File: src/rtl/mm_pkg.sv
// ----------------------------------------------------------------------------
// mm_pkg
// Shared definitions for the MM_RTL SM2 datapath:
//   - default operand width and CLA cell width
//   - SM2 prime modulus constant
//   - state encoding of the word-serial modular add/sub unit
// ----------------------------------------------------------------------------
package mm_pkg;

    localparam int MM_WIDTH = 256;
    localparam int MM_CELL  = 16;

    localparam logic [255:0] SM2_P =
        256'hFFFFFFFE_FFFFFFFF_FFFFFFFF_FFFFFFFF_FFFFFFFF_00000000_FFFFFFFF_FFFFFFFF;

    typedef enum logic [1:0] {
        ST_IDLE  = 2'd0,
        ST_PASS1 = 2'd1,
        ST_PASS2 = 2'd2,
        ST_FIN   = 2'd3
    } addsub_state_e;

endpackage

File: src/rtl/mod_addsub_ws_cla_cell.sv
// ----------------------------------------------------------------------------
// CLA_cell
// CELL-bit carry-lookahead adder cell, purely combinational.
// Ports:
//   i_a, i_b  : CELL-bit addends
//   i_cin     : carry in
//   o_sum     : CELL-bit sum
//   o_cout    : carry out
// ----------------------------------------------------------------------------
module CLA_cell #(
    parameter int CELL = 16
) (
    input  logic [CELL-1:0] i_a,
    input  logic [CELL-1:0] i_b,
    input  logic            i_cin,
    output logic [CELL-1:0] o_sum,
    output logic            o_cout
);

    logic [CELL-1:0] w_g;
    logic [CELL-1:0] w_p;
    logic [CELL:0]   w_c;

    // Generate/propagate form; the carry recurrence is flattened into
    // lookahead logic by synthesis.
    always_comb begin
        w_g    = i_a & i_b;
        w_p    = i_a ^ i_b;
        w_c    = '0;
        w_c[0] = i_cin;
        for (int i = 0; i < CELL; i++) begin
            w_c[i+1] = w_g[i] | (w_p[i] & w_c[i]);
        end
        o_sum  = w_p ^ w_c[CELL-1:0];
        o_cout = w_c[CELL];
    end

endmodule

File: src/rtl/mod_addsub_ws.sv
// ----------------------------------------------------------------------------
// mod_addsub_ws
// Word-serial modular adder/subtractor: r = (a +/- b) mod p, streaming CELL-bit
// words through a single CLA_cell, one word per clock. Two passes of N words
// (raw sum, then correction by p) followed by a one-cycle FIN selection.
// Optional feature macro: MOD_ADDSUB_SUB_EN (subtract support). When not
// defined, i_op is treated as 0 and every request is an add.
// Ports:
//   i_clk, i_rst       : clock, synchronous active-high reset
//   i_start, i_op      : request (sampled in IDLE), 0 = add / 1 = subtract
//   i_a, i_b, i_p      : operands and modulus, latched with an accepted start
//   o_busy             : high during PASS1/PASS2
//   o_done             : one-cycle pulse in FIN, o_r valid
//   o_r                : result, held until overwritten by the next FIN
//   o_state            : current FSM state (debug visibility)
// Handshake: i_start is a request accepted at any rising edge where the block
// is in IDLE and i_rst is low; it is ignored at all other edges. o_done pulses
// exactly once per accepted request that is not aborted by reset.
// ----------------------------------------------------------------------------
module mod_addsub_ws
    import mm_pkg::*;
#(
    parameter int WIDTH = MM_WIDTH,
    parameter int CELL  = MM_CELL
) (
    input  logic             i_clk,
    input  logic             i_rst,
    input  logic             i_start,
    input  logic             i_op,
    input  logic [WIDTH-1:0] i_a,
    input  logic [WIDTH-1:0] i_b,
    input  logic [WIDTH-1:0] i_p,
    output logic             o_busy,
    output logic             o_done,
    output logic [WIDTH-1:0] o_r,
    output logic [1:0]       o_state
);

    localparam int N    = WIDTH / CELL;
    localparam int IDXW = (N > 1) ? $clog2(N) : 1;

`ifdef MOD_ADDSUB_SUB_EN
    localparam logic SUB_EN = 1'b1;
`else
    // Subtract is tied off; the constant folds the subtract muxes and the
    // borrow selection out of the netlist.
    localparam logic SUB_EN = 1'b0;
`endif

    addsub_state_e    r_state;
    logic [IDXW-1:0]  r_idx;
    logic [WIDTH-1:0] r_a;
    logic [WIDTH-1:0] r_b;
    logic [WIDTH-1:0] r_p;
    logic [WIDTH-1:0] r_s;
    logic [WIDTH-1:0] r_t;
    logic [WIDTH-1:0] r_r;
    logic             r_op;
    logic             r_c;
    logic             r_c1;

    logic             w_sub;
    logic             w_last;
    logic [CELL-1:0]  w_x;
    logic [CELL-1:0]  w_y;
    logic [CELL-1:0]  w_sum;
    logic             w_cout;
    logic [WIDTH-1:0] w_s_full;
    logic [WIDTH-1:0] w_t_full;
    logic             w_use_t;

    assign w_sub  = r_op & SUB_EN;
    assign w_last = (r_idx == IDXW'(N - 1));

    // Operand muxes for the shared cell. Word i of each operand is always in
    // the low CELL bits of its shift register.
    always_comb begin
        w_x = '0;
        w_y = '0;
        case (r_state)
            ST_PASS1: begin
                w_x = r_a[CELL-1:0];
                w_y = w_sub ? ~r_b[CELL-1:0] : r_b[CELL-1:0];
            end
            ST_PASS2: begin
                w_x = r_s[CELL-1:0];
                w_y = w_sub ? r_p[CELL-1:0] : ~r_p[CELL-1:0];
            end
            default: ;
        endcase
    end

    CLA_cell #(.CELL(CELL)) u_cla (
        .i_a    (w_x),
        .i_b    (w_y),
        .i_cin  (r_c),
        .o_sum  (w_sum),
        .o_cout (w_cout)
    );

    // Values as they will stand after the final PASS2 word: s has been rotated
    // back into place, t receives its top word from the cell this cycle.
    assign w_s_full = {r_s[CELL-1:0], r_s[WIDTH-1:CELL]};
    assign w_t_full = {w_sum, r_t[WIDTH-1:CELL]};

    // Add: s >= p when the raw sum overflowed (c1) or s - p did not borrow (c2).
    // Subtract: a borrow in pass 1 (c1 = 0) means p must be added back.
    assign w_use_t = w_sub ? ~r_c1 : (r_c1 | w_cout);

    always_ff @(posedge i_clk) begin
        if (i_rst) begin
            r_state <= ST_IDLE;
            r_idx   <= '0;
            r_a     <= '0;
            r_b     <= '0;
            r_p     <= '0;
            r_s     <= '0;
            r_t     <= '0;
            r_r     <= '0;
            r_op    <= 1'b0;
            r_c     <= 1'b0;
            r_c1    <= 1'b0;
        end else begin
            case (r_state)
                ST_IDLE: begin
                    if (i_start) begin
                        r_a     <= i_a;
                        r_b     <= i_b;
                        r_p     <= i_p;
                        r_op    <= i_op;
                        r_c     <= i_op & SUB_EN;
                        r_idx   <= '0;
                        r_state <= ST_PASS1;
                    end
                end
                ST_PASS1: begin
                    r_s <= {w_sum, r_s[WIDTH-1:CELL]};
                    r_a <= r_a >> CELL;
                    r_b <= r_b >> CELL;
                    if (w_last) begin
                        r_c1    <= w_cout;
                        r_c     <= ~w_sub;
                        r_idx   <= '0;
                        r_state <= ST_PASS2;
                    end else begin
                        r_c   <= w_cout;
                        r_idx <= r_idx + 1'b1;
                    end
                end
                ST_PASS2: begin
                    // s and p rotate so they are intact again after N words.
                    r_s <= w_s_full;
                    r_p <= {r_p[CELL-1:0], r_p[WIDTH-1:CELL]};
                    r_t <= w_t_full;
                    r_c <= w_cout;
                    if (w_last) begin
                        r_r     <= w_use_t ? w_t_full : w_s_full;
                        r_idx   <= '0;
                        r_state <= ST_FIN;
                    end else begin
                        r_idx <= r_idx + 1'b1;
                    end
                end
                ST_FIN: begin
                    r_state <= ST_IDLE;
                end
                default: r_state <= ST_IDLE;
            endcase
        end
    end

    assign o_busy  = (r_state == ST_PASS1) || (r_state == ST_PASS2);
    assign o_done  = (r_state == ST_FIN);
    assign o_r     = r_r;
    assign o_state = r_state;

endmodule

File: config.mk
export PLATFORM = ihp-sg13g2
export DESIGN_NAME = mod_addsub_ws
export DESIGN_NICKNAME = d
export VERILOG_FILES = /design/src/rtl/mm_pkg.sv /design/src/rtl/mod_addsub_ws_cla_cell.sv /design/src/rtl/mod_addsub_ws.sv
export SDC_FILE = /design/constraint.sdc
export NUM_CORES = 2
export LEC_CHECK = 0
export BUFFER_PORTS_ARGS = -buffer_cell sg13g2_buf_4
export CAP_MARGIN = 40
export CELL_PAD_IN_SITES_DETAIL_PLACEMENT = 1
export CELL_PAD_IN_SITES_GLOBAL_PLACEMENT = 2
export CORE_MARGIN = 22
export CORE_UTILIZATION = 28
export CTS_CLUSTER_SIZE = 8
export DETAILED_ROUTE_END_ITERATION = 6
export HOLD_SLACK_MARGIN = 0.03
export PLACE_DENSITY = 0.67
export SYNTH_ARGS = -nofsm -noshare
export SYNTH_HDL_FRONTEND = slang
export SYNTH_SLANG_ARGS = --single-unit
File: constraint.sdc
create_clock -name i_clk -period 4.4 [get_ports i_clk]
set_clock_uncertainty 0.1 [all_clocks]
set_input_delay 0.22 -clock i_clk [delete_from_list [all_inputs] [get_ports i_clk]]
set_output_delay 0.22 -clock i_clk [all_outputs]
set_load 0.02 [all_outputs]
Word level (Yosys, flattened, before mapping) --
Cells that the tools add are included.
Word-level totals: bits in registers 1544, input bits 772, output and inout bits 260, logic and storage cells 90
Cells by class: add/subtract/negate cells 1, equal/unequal tests 7, muxes and demuxes 20, bitwise operators 37, reductions and logical operators 15
Operator list (number):
- $pmux 256 s2 | 4
- $mux 256 | 4
- $pmux 16 s2 | 2
- $xor 16x16->16 | 2
- $or 1x1->1 | 17
- $and 1x1->1 | 16
- $and 16x16->16 | 1
- $not 16->16 | 1
- $reduce_and 2->1 | 6
- $mux 4 | 2
- $pmux 2 s4 | 1
- $pmux 4 s2 | 1
- $reduce_bool 2->1 | 4
- $mux 2 | 3
- $ne 2x2->1 const B | 3
- $add 4x1->4 const B | 1
- $eq 2x2->1 const B | 2
- $eq 4x4->1 const B | 1
- $pmux 1 s3 | 1
- $reduce_and 3->1 | 1
- $reduce_bool 3->1 | 1
- $eq 2x1->1 const B | 1
- $logic_not 2->1 | 1
- $mux 1 | 2
- 2 further kinds | 2

Longest topological paths before layout --
depth in word-level cells 37, mapped depth 19

Hierarchy --
Synthesis repeated with hierarchy kept, for this count alone.
Second synthesis, totals: cell total of the unflattened synthesis 8042, area total of the unflattened synthesis 149216.1 sq um
Modules (own cells, without submodules):
- mod_addsub_ws | times used 1, cells each 7895, area an instance 147723.0 sq um
- CLA_cell | times used 1, cells each 147, area an instance 1493.1 sq um

Worst setup path after synthesis --
OpenSTA, ideal clock, no wires.
path kind reg-to-reg, start point reg r_state[1] (netlist: o_state[1]), end point reg r_r[100] (netlist: o_r[100]), data arrival time 1.947 ns, required time 4.176 ns, path slack 2.230 ns, stages on the path, launching flop included 19, buffers on the path 8, cells stage by stage dfrbpq_1 -> buf_8 -> nor2b_2 -> buf_4 -> buf_8 -> a22oi_1 -> o21ai_1 -> buf_2 -> nor2_2 -> or4_1 -> a21oi_2 -> nor4_2 -> buf_4 -> nor3_2 -> buf_8 -> buf_8 -> buf_8 -> o21ai_1 -> a21oi_1
Between the ends: cells in the longest elaborated chain, start to end 37, elaborated cells on any way between the ends 41, classes of those cells eq/ne (2); mux (3); bitwise (35); reduce/logical (1)
RTL lines:
- start, declared | line mod_addsub_ws.sv:50 | addsub_state_e r_state;
- start signal, assigned | line mod_addsub_ws.sv:112 | r_state <= ST_IDLE;
- start signal, assigned | line mod_addsub_ws.sv:133 | r_state <= ST_PASS1;
- start signal, assigned | line mod_addsub_ws.sv:144 | r_state <= ST_PASS2;
- $eq 2x2->1 or $eq 2x1->1 (tied branches) | line mod_addsub_ws.sv:80, mod_addsub_ws.sv:124
- $pmux 16 s2 | line mod_addsub_ws.sv:80 | case (r_state)
- $xor 16x16->16 | line mod_addsub_ws_cla_cell.sv:28 | w_p = i_a ^ i_b;
- $and 1x1->1 | line mod_addsub_ws_cla_cell.sv:32 | w_c[i+1] = w_g[i] | (w_p[i] & w_c[i]);
- $or 1x1->1 | line mod_addsub_ws_cla_cell.sv:32
- $and 1x1->1 | line mod_addsub_ws_cla_cell.sv:32
- $or 1x1->1 | line mod_addsub_ws_cla_cell.sv:32
- $and 1x1->1 | line mod_addsub_ws_cla_cell.sv:32
- [21 not listed]
- $and 1x1->1 | line mod_addsub_ws_cla_cell.sv:32
- $or 1x1->1 | line mod_addsub_ws_cla_cell.sv:32
- $and 1x1->1 | line mod_addsub_ws_cla_cell.sv:32
- $or 1x1->1 | line mod_addsub_ws_cla_cell.sv:32
- $and 1x1->1 | line mod_addsub_ws_cla_cell.sv:32
- $or 1x1->1 | line mod_addsub_ws_cla_cell.sv:32
- $or 1x1->1 | line mod_addsub_ws.sv:108 | assign w_use_t = w_sub ? ~r_c1 : (r_c1 | w_cout);
- $mux 256 | line mod_addsub_ws.sv:157 | r_r <= w_use_t ? w_t_full : w_s_full;
- end signal, assigned | line mod_addsub_ws.sv:157
- end, declared | line mod_addsub_ws.sv:57 | logic [WIDTH-1:0] r_r;
Several ways; a longest one is shown, not always the timed one. A chain may end at the register's enable or synchronous reset.

Worst setup path in the final report --
start point reg r_state[1] (netlist: o_state[1]), end point reg r_r[71] (netlist: o_r[71])
Same word-level chain as after synthesis.

==> impl_metrics.tcl <==
set metrics [dict create \
    status "finished, violations left" \
    violations "max-fanout violations" \
    tns_ns 0 \
    r2r_start "o_state[1]" \
    first_pass_iters 5 \
    grt_pass1_wl_um 656000 \
    clock_path_buffers 4 \
    hp-class "reg -> reg" \
    vias_per_cell 5.65 \
    gr-usage-all-layers_pct 10.4 \
    finalCoreUtilization_pct 38.6 \
    yosys.area.top_type "dfrbpq_1" \
    synth_top_flop_cell "dfrbpq_1" \
    p_per_area_nw_per_um2 183 \
    clock_sinks 1528 \
    cts_root_buffer "buf_16" \
    crit_fanout 8 \
    layout-drive-gt1-share_pct 10.2 \
    ant_nets 0 \
    metal4_length_um 9370 \
    postCtsSetupRepairBufs 0 \
    p_leak_uw 18.8 \
    vias 72800 \
    drc 0 \
    antenna_found_initial 33 \
    reg2reg_depth 16 \
    route.metal3.wl_um 204000 \
    cp.required_ns 4.64 \
    rsz0062_at_grt "no" \
    yosys-top-cells-count "nand2_1 (2441), a21oi_1 (2224), dfrbpq_1 (1528)" \
    gp_routability_congestion 0.566 \
    nWellTaps 0 \
    hold_path_end "r_t[29]" \
    cp.arrival_ns 4.12 \
    drv_fanout 2 \
    final_nets 13700 \
    syn_avg_cell_area_sq_um 15.3 \
    min_from "r_t[29]" \
    max_freq_mhz 258 \
    dieArea_sq_um 556000 \
    synth_most_common_cell "nand2_1" \
    grt_pass1_vias 79000 \
    yosys-top-cells-area "dfrbpq_1 (54%), a21oi_1 (15%), nand2_1 (13%), nor2_1 (4.3%), buf_1 (4.2%)" \
    ys_seq_area_share_pct 54.3 \
    fin_crit_sh_pct 88.1 \
    io_pins 1032 \
    syn_inst 9019 \
    r2r_slack_ns 0.52 \
    netlist_area_sq_um 138000 \
    drt_iter0_markers 3396 \
    worstHoldPathCells 2 \
    period_minus_slack_ns 3.88 \
    htreeDepth 5 \
    io_buffer_count 1030 \
    dp.final_hpwl_um 373000 \
    finalHoldViolations 0 \
    crit_path_end_kind "flip-flop" \
    rr_endpoint "o_r[71]" \
    clk_latency_ns 0.47 \
    rows 185 \
    die_w_um 746 \
    cp-start-kind "flip-flop" \
    worst_pin_slew_ns 1.29 \
    start_util_pct 28.1 \
    die_h_um 746 \
    path_class "reg -> reg" \
    ys_types 34 \
    core_sq_um 490000 \
    grt_overflow 0 \
    relSlewSlack_pct 48.5 \
    wl_metal2_um 246000 \
    hold_ws_ns 0.197 \
    finalPower_uw 34600 \
    cap_violations 0 \
    numCtsBuffers 241 \
    yosysWarnings 1 \
    routed_wl_um 460000 \
    vdd_ir_drop_max_uv 4460 \
    drv_slew 0 \
    synth_top_area_share_pct 54.3 \
    synth-seq-cells 1528 \
    grt_max_degree 17 \
    wire_per_inst_um 35.7 \
    areaGrowthSynthToFinish_pct 37.3 \
    clk_pin_slew_ns 0.03 \
    setup_violations 0 \
    cts_tree "built" \
]
==> layer usage <==
metal / GRT usage, % / up-vias / share of wire [%]
Metal2: 25.3 / 34000 / 53
Metal5: 0.0289 / - / 0.18
Metal4: 0.284 / 64 / 2.0
Metal1: - / 37800 / -
Metal3: 16.6 / 985 / 44
==> sequential cells by signal, summed over array words and instances (netlist names) <==
register / flops
r_t: 240
r_c: 1
r_s: 256
o_state: 2
r_b: 256
r_idx: 4
r_c1: 1
r_p: 256
r_a: 256
o_r: 256
==> layout make-up <==
| class | instances | area, sq um |
|---|---|---|
| Inverter | 24 | 132 |
| Multi-Input combinational cell | 6562 | 55600 |
| Tie cell | 1528 | 11100 |
| Clock buffer | 242 | 11000 |
| Antenna cell | 1 | 5.44 |
| Timing Repair Buffer | 3008 | 36600 |
| Sequential cell | 1528 | 74900 |
| Fill cell | 34500 | 301000 |
| Clock inverter | 2 | 10.9 |
==> worst max-delay path by stage <==
| stage | startpoint | endpoint | slack [ns] | depth (start not counted) |
|---|---|---|---|---|
| finish | o_state[1] | o_r[71] | 0.52 | 16 |
| global route | o_state[1] | o_r[60] | 0.19 | 16 |
| CTS | o_state[1] | o_r[71] | 0.55 | 16 |
| detailed placement | o_state[1] | o_r[60] | 0.55 | 16 |
| global placement | o_state[1] | o_r[63] | 0.74 | 16 |
| floorplan | o_state[1] | o_r[100] | 2.23 | 18 |
==> repair_timing <==
item | CTS | global route
resized for setup | 0 | 0
hold buffers | 778 | 0
endpoints found under the setup margin | 0 | 0
hold endpoints to repair | 814 | 0
==> stage by stage <==
stage / area (sq um) / instances / setup WS (ns)
CTS: 189000 / 12900 / 0.551
floorplan: 149000 / 10500 / 2.23
detailed placement: 166000 / 11900 / 0.554
global route: 189000 / 12900 / 0.192
finish: 189000 / 12900 / 0.523
global placement: 166000 / 11900 / 0.745
==> cell usage in the layout, fill, tap and decap left out, types with 21 or more instances in the layout <==
cell type      Yosys  routed
nand2_1         2441    2441
a21oi_1         2224    2224
dfrbpq_1        1528    1528
tiehi              1    1528
buf_1            804    1166
buf_4             21    1036
nor2_1           817     817
dlygate4sd3_1      0     778
o21ai_1          526     526
or4_1            243     243
buf_16             0     242
a22oi_1           66      66
nand3_1           52      52
nor2b_1           28      28
inv_1             23      25
mux2_1            23      23
and2_1            21      21
buf_2             53      21
==> critical path, stage by stage (launching register included) <==
cell and delay, ns:
dfrbpq_1 0.26, nor2b_2 0.17, buf_1 0.16, buf_1 0.20
a22oi_1 0.27, o21ai_1 0.15, a21oi_2 0.12, o21ai_1 0.21
nor4_2 0.69, buf_1 0.33, buf_1 0.22, buf_1 0.19
buf_1 0.20, buf_1 0.20, or4_1 0.14, o21ai_1 0.06
a21oi_1 0.09
==> power breakdown <==
group / internal [uW] / total [uW] / switching [uW]
combinational: 1130 / 2590 / 1460
clock: 8010 / 12500 / 4460
sequential: 19400 / 19500 / 187
==> cells by family (layout without fill, tap and decap cells) <==
group,after synthesis,count (layout),synth area share (%)
buffers and inverters,928,3276,5.34
multiplexers,23,23,0.303
AO/OA/AOI/OAI,2831,2831,18.8
flip-flops,1528,1528,54.3
AND/OR/NAND/NOR,3672,3672,20.9
other,1,1529,0.00526
XOR/XNOR,36,36,0.379
Note: power is estimated with default switching activity, not from simulation.
